## src/rtl/zigzag_reorder_pp.sv

```systemverilog
// Ping-pong 8x8 coefficient reorder buffer for N_CH lockstep lanes.
// One bank fills in raster order while the other drains in zigzag or raster order.
module zigzag_reorder_pp #(
    parameter int DATA_WIDTH = 10,
    parameter int N_CH       = 3
) (
    input  logic                       clk,
    input  logic                       rst_n,
    input  logic                       mode_zz,
    input  logic                       in_valid,
    output logic                       in_ready,
    input  logic [N_CH*DATA_WIDTH-1:0] in_data,
    output logic                       out_valid,
    input  logic                       out_ready,
    output logic [N_CH*DATA_WIDTH-1:0] out_data,
    output logic [5:0]                 out_idx,
    output logic                       out_first,
    output logic                       out_last
);

    localparam int W = N_CH * DATA_WIDTH;

    localparam logic [5:0] ZZ [64] = '{
        6'd0,  6'd1,  6'd8,  6'd16, 6'd9,  6'd2,  6'd3,  6'd10,
        6'd17, 6'd24, 6'd32, 6'd25, 6'd18, 6'd11, 6'd4,  6'd5,
        6'd12, 6'd19, 6'd26, 6'd33, 6'd40, 6'd48, 6'd41, 6'd34,
        6'd27, 6'd20, 6'd13, 6'd6,  6'd7,  6'd14, 6'd21, 6'd28,
        6'd35, 6'd42, 6'd49, 6'd56, 6'd57, 6'd50, 6'd43, 6'd36,
        6'd29, 6'd22, 6'd15, 6'd23, 6'd30, 6'd37, 6'd44, 6'd51,
        6'd58, 6'd59, 6'd52, 6'd45, 6'd38, 6'd31, 6'd39, 6'd46,
        6'd53, 6'd60, 6'd61, 6'd54, 6'd47, 6'd55, 6'd62, 6'd63
    };

    // Both banks of all lanes share one wide word; address is {bank, index}.
    logic [W-1:0] ram_q [128];

    logic [5:0]   wr_ptr_q, wr_ptr_d;
    logic [5:0]   rd_ptr_q, rd_ptr_d;
    logic         wr_bank_q, wr_bank_d;
    logic         rd_bank_q, rd_bank_d;
    logic [1:0]   full_q, full_d;
    logic [1:0]   mode_q, mode_d;
    logic         out_valid_q, out_valid_d;
    logic         out_first_q, out_first_d;
    logic         out_last_q, out_last_d;
    logic [5:0]   out_idx_q, out_idx_d;
    logic [W-1:0] out_data_q, out_data_d;

    logic         wr_fire;
    logic         rd_issue;
    logic [5:0]   rd_addr;

    assign in_ready = !full_q[wr_bank_q];
    assign wr_fire  = in_valid && in_ready;
    assign rd_issue = full_q[rd_bank_q] && (!out_valid_q || out_ready);
    assign rd_addr  = mode_q[rd_bank_q] ? ZZ[rd_ptr_q] : rd_ptr_q;

    always_comb begin
        wr_ptr_d  = wr_ptr_q;
        wr_bank_d = wr_bank_q;
        mode_d    = mode_q;
        full_d    = full_q;
        if (wr_fire) begin
            wr_ptr_d = wr_ptr_q + 6'd1;
            if (wr_ptr_q == 6'd0) begin
                mode_d[wr_bank_q] = mode_zz;
            end
            if (wr_ptr_q == 6'd63) begin
                full_d[wr_bank_q] = 1'b1;
                wr_bank_d         = !wr_bank_q;
            end
        end

        // The read bank is full and the write bank is not, so these never collide.
        rd_ptr_d  = rd_ptr_q;
        rd_bank_d = rd_bank_q;
        if (rd_issue) begin
            rd_ptr_d = rd_ptr_q + 6'd1;
            if (rd_ptr_q == 6'd63) begin
                full_d[rd_bank_q] = 1'b0;
                rd_bank_d         = !rd_bank_q;
            end
        end
    end

    always_comb begin
        out_valid_d = out_valid_q;
        out_first_d = out_first_q;
        out_last_d  = out_last_q;
        out_idx_d   = out_idx_q;
        out_data_d  = out_data_q;
        if (rd_issue) begin
            out_valid_d = 1'b1;
            out_first_d = (rd_ptr_q == 6'd0);
            out_last_d  = (rd_ptr_q == 6'd63);
            out_idx_d   = rd_addr;
            out_data_d  = ram_q[{rd_bank_q, rd_addr}];
        end else if (out_ready) begin
            out_valid_d = 1'b0;
        end
    end

    always_ff @(posedge clk) begin
        if (wr_fire) begin
            ram_q[{wr_bank_q, wr_ptr_q}] <= in_data;
        end
    end

    always_ff @(posedge clk or negedge rst_n) begin
        if (!rst_n) begin
            wr_ptr_q    <= '0;
            rd_ptr_q    <= '0;
            wr_bank_q   <= 1'b0;
            rd_bank_q   <= 1'b0;
            full_q      <= '0;
            mode_q      <= '0;
            out_valid_q <= 1'b0;
            out_first_q <= 1'b0;
            out_last_q  <= 1'b0;
            out_idx_q   <= '0;
            out_data_q  <= '0;
        end else begin
            wr_ptr_q    <= wr_ptr_d;
            rd_ptr_q    <= rd_ptr_d;
            wr_bank_q   <= wr_bank_d;
            rd_bank_q   <= rd_bank_d;
            full_q      <= full_d;
            mode_q      <= mode_d;
            out_valid_q <= out_valid_d;
            out_first_q <= out_first_d;
            out_last_q  <= out_last_d;
            out_idx_q   <= out_idx_d;
            out_data_q  <= out_data_d;
        end
    end

    assign out_valid = out_valid_q;
    assign out_first = out_first_q;
    assign out_last  = out_last_q;
    assign out_idx   = out_idx_q;
    assign out_data  = out_data_q;

endmodule

```

## config.mk

```make
export PLATFORM = asap7
export DESIGN_NAME = zigzag_reorder_pp
export DESIGN_NICKNAME = d
export VERILOG_FILES = /design/src/rtl/zigzag_reorder_pp.sv
export SDC_FILE = /design/constraint.sdc
export NUM_CORES = 2
export LEC_CHECK = 0
export BUFFER_PORTS_ARGS = -buffer_cell BUFx2_ASAP7_75t_R
export CAP_MARGIN = 20
export CORE_MARGIN = 1
export CORE_UTILIZATION = 45
export CORNER = BC
export CTS_BUF_LIST = BUFx16f_ASAP7_75t_R
export CTS_CLUSTER_SIZE = 16
export DETAILED_ROUTE_END_ITERATION = 8
export HOLD_SLACK_MARGIN = 15.0
export PLACE_DENSITY = 0.73
export SLEW_MARGIN = 5
export SYNTH_ARGS = -nofsm -noshare
export SYNTH_HDL_FRONTEND = slang
export SYNTH_SLANG_ARGS = --single-unit
```

## constraint.sdc

```tcl
# times in ps, capacitances in fF
create_clock -name clk -period 350 [get_ports clk]
set_clock_uncertainty 5 [all_clocks]
set_input_delay 52.5 -clock clk [delete_from_list [all_inputs] [get_ports clk]]
set_output_delay 52.5 -clock clk [all_outputs]
set_load 2 [all_outputs]
```

==> impl_metrics.env <==
export IMPL_p_sw_frac=0.3404
export IMPL_peakVddDrop_mv=10.98
export IMPL_setup_tns_final_ps=-2655
export IMPL_yosysWarnings=1
export IMPL_power_mw=79.17
export IMPL_period_minus_slack_ps=446.6
export IMPL_grt_max_degree=61
export IMPL_grt_pass1_wl_um=102700
export IMPL_drcViolationCount=0
export IMPL_ctsLongestPathBuffers=4
export IMPL_finalHoldViolCount=0
export IMPL_drive_above_1_share=0.2431
export IMPL_routed_wl_um=73690
export IMPL_die_h_um=78.14
export IMPL_place_congestion=0.6135
export IMPL_critPathArrivalTime_ps=527
export IMPL_min_path_cells=5
export IMPL_cts_tree="done"
export IMPL_stdcell_count=20570
export IMPL_maxCapViolCount=0
export IMPL_clkPwrFrac=0.178
export IMPL_maxSlewViolCount=0
export IMPL_io_pins=75
export IMPL_root_buffer="BUFx16f"
export IMPL_num_antenna_cells=0
export IMPL_wire_per_inst_um=3.582
export IMPL_critical_path_class="reg2reg"
export IMPL_netlist_instances=19610
export IMPL_num_vias=185000
export IMPL_cts_buffers=282
export IMPL_seq_area_mm2=0.001141
export IMPL_yosysSeqAreaShare=0.4375
export IMPL_status="complete, but fails checks"
export IMPL_hold_class="in2reg"
export IMPL_dp_slack_ps=-95.64
export IMPL_timing_fmax_ghz=2.239
export IMPL_rr_worst_depth=15
export IMPL_crit_path_end_kind="flip-flop"
export IMPL_die_area_mm2=0.006106
export IMPL_synth_distinct_cells=45
export IMPL_startpoint_type="flip-flop"
export IMPL_hpwlAfterDp_um=48400
export IMPL_violations="setup timing"
export IMPL_min_from="in_data[7]"
export IMPL_drt_first_pass_iters=6
export IMPL_r2r_start="rd_ptr_q[3]"
export IMPL_worstMarginPinSlew_ps=271.9
export IMPL_synth_area_mm2=0.002609
export IMPL_overflow=0
export IMPL_reg2reg_to="out_data[5]"
export IMPL_clock_sinks=3897
export IMPL_routed_via_density=8.995
export IMPL_drt_iter0_markers=5374
export IMPL_multiInputGateArea_mm2=0.001307
export IMPL_die_w_um=78.14
export IMPL_comb_power_share=0.439
export IMPL_cp_required_ps=431
export IMPL_rows=281
export IMPL_pwr_share_seq=0.383
export IMPL_area_growth_pct=6.597
export IMPL_setup_violations_final=30
export IMPL_grt_usage=0.1374
export IMPL_rrSetupSlack_ps=-97
export IMPL_max_slew_margin=0.1504
export IMPL_clkTransAtPathRegs_ps=15
export IMPL_final_nets=19560
export IMPL_core_area_mm2=0.005773
export IMPL_avgSynthCellArea_um2=0.1330
export IMPL_power_switching_mw=26.95
export IMPL_port_buffers=74
export IMPL_finalCritPeriodShare=1.276
export IMPL_p_leak_nw=1869
export IMPL_rsz0062_at_grt="yes"
export IMPL_cp_max_fo=33
export IMPL_intPower_mw=52.22
export IMPL_clk_latency_ps=112
export IMPL_synthArstFlopShare=0.01463
export IMPL_h_tree_depth=5
export IMPL_synth_main_ff_cell="DFFHQNx1"
export IMPL_synth_seq_cells=3897
export IMPL_initial_core_util=0.4519
export IMPL_antenna_left=0
export IMPL_dp_cells=19980
export IMPL_min_to="ram_q[7][7]"
export IMPL_fillers=26560
export IMPL_layout_setup_ws_ps=-96.57
export IMPL_p_per_area_mw_per_mm2=28470
export IMPL_grt_pass1_vias=155700
## through the flow
| step | cell area (µm²) | utilization | hold slack [ps] |
|---|---|---|---|
| 2_1_floorplan | 2617 | - | 30.60 |
| 3_3_place_gp | 2646 | 0.4583 | 41.55 |
| 3_5_place_dp | 2646 | 0.4583 | 41.75 |
| 4_1_cts | 2772 | 0.4801 | 15.58 |
| 5_1_grt | 2781 | 0.4817 | 34.78 |
| 6_report | 2781 | 0.4817 | 40.49 |
## cell usage after synthesis, types with 61 or more instances
library cell / instances / area share
AO21x1: 4077 / 0.14
NOR2x1: 3849 / 0.13
DFFHQNx1: 3840 / 0.43
BUFx2: 2080 / 0.058
NAND2x1: 1645 / 0.055
AND2x2: 1086 / 0.036
AO33x2: 381 / 0.021
AND4x1: 379 / 0.015
OA211x2: 269 / 0.012
AO211x2: 265 / 0.024
OA33x2: 244 / 0.014
OR3x1: 218 / 0.0073
AND3x1: 191 / 0.0064
INVx1: 143 / 0.0024
OR4x1: 119 / 0.0047
AO31x2: 93 / 0.0083
OR2x2: 91 / 0.0031
AOI211x1: 78 / 0.0052
BUFx3: 71 / 0.0024
AO221x1: 64 / 0.0036
AND5x1: 62 / 0.0028
OAI21x1: 61 / 0.0027
## how the worst max path moves through the flow
stage / start / end / slack [ps]
after global routing: rd_ptr_q[3] / out_data[4] / -95
final: rd_ptr_q[3] / out_data[5] / -97
after detailed placement: rd_ptr_q[2] / out_data[18] / -96
after CTS: rd_ptr_q[2] / out_data[7] / -79
after floorplan: rd_ptr_q[1] / out_data[0] / -23
after global placement: rd_ptr_q[2] / out_data[18] / -94
## final cells by class
cell class	count	share of cell area
clock buffer	289	0.03334
clock inverter	53	0.002532
inverter	145	0.002302
multi-input combinational	13400	0.4699
sequential	3897	0.4104
tap	986	0.01034
tie	57	0.0008966
timing repair buffer	1742	0.07026
## repair_timing
item / in CTS / in global routing
pin swaps: 45 / 34
hold buffers: 162 / 0
endpoints found under the setup margin: 30 / 30
hold endpoints to repair: 2287 / 0
cloned: 6 / 6
gates resized for setup: 174 / 90
setup buffers: 43 / 33
## state kept, by name, indices dropped and copies added, names as in the netlist, 2 cells and up
name / cells
wr_ptr_q: 6
ram_q: 3840
out_data: 30
rd_ptr_q: 6
mode_q: 2
full_q: 2
out_idx: 6
## critical path: stages, from the launching register on
cell and delay (ps):
DFFASRHQNx1 52, BUFx3 23, NOR2x1 12, AO21x1 13, AO221x1 22, AOI211x1 17, OR3x4 47, BUFx6f 20
BUFx12f 19, BUFx6f 18, AND2x2 27, OA33x2 31, AO31x2 15, AO221x1 26, OAI22x1 24, AO31x2 27
## routing by layer
layer | wire length, µm | global-route usage | part of all wire | vias up
M4 | 12300 | 0.05257 | 0.17 | 1340
M2 | 24360 | 0.3155 | 0.33 | 102200
M3 | 34310 | 0.2728 | 0.47 | 14880
M6 | 19 | 0 | 0.00026 | 0
M1 | - | - | - | 66600
M7 | 0 | 0 | 0 | -
M5 | 2707 | 0.03168 | 0.037 | 23
## power groups by stage
stage | Combinational, mW | Sequential [mW] | Clock, mW
3_3_place_gp | 33.0 | 30.8 | 0
2_1_floorplan | 26.7 | 30.4 | 0
3_5_place_dp | 33.2 | 30.8 | 0
4_1_cts | 34.0 | 30.3 | 14.0
5_1_grt | 35.6 | 30.6 | 14.5
6_report | 34.8 | 30.3 | 14.1
## kinds of logic (layout without fill, tap and decap cells)
| logic type | Yosys count | in the layout | synth area share |
|---|---|---|---|
| and+or+nand+nor | 7648 | 7649 | 0.2601 |
| AOI/OAI and AO/OA | 5739 | 5739 | 0.2379 |
| DFF | 3897 | 3897 | 0.4375 |
| buffers and inverters | 2309 | 2229 | 0.06359 |
| xor gates and xnor gates | 14 | 14 | 0.0008607 |
| adders and majority gates | 1 | 1 | 0.00005030 |
| other | 1 | 57 | 0.00001677 |
## layout by cell type, fill, tap and decap left out, types with 59 or more instances in the layout
master / instances
AO33x2: 381
AND3x1: 80
OA33x2: 244
OR4x1: 119
AND5x1: 59
BUFx2: 208
AO31x2: 93
DFFHQNx1: 3840
AO21x1: 4073
OR2x2: 91
NAND2x1: 1631
OR3x1: 209
AOI211x1: 78
AND3x2: 105
AO221x1: 62
AO211x2: 265
BUFx3: 878
BUFx12f: 74
BUFx6f: 544
AND4x1: 379
INVx1: 170
BUFx16f: 289
OAI21x1: 61
NOR2x1: 3849
AND2x2: 1075
OA211x2: 269
(Power assumes the default switching activity.)
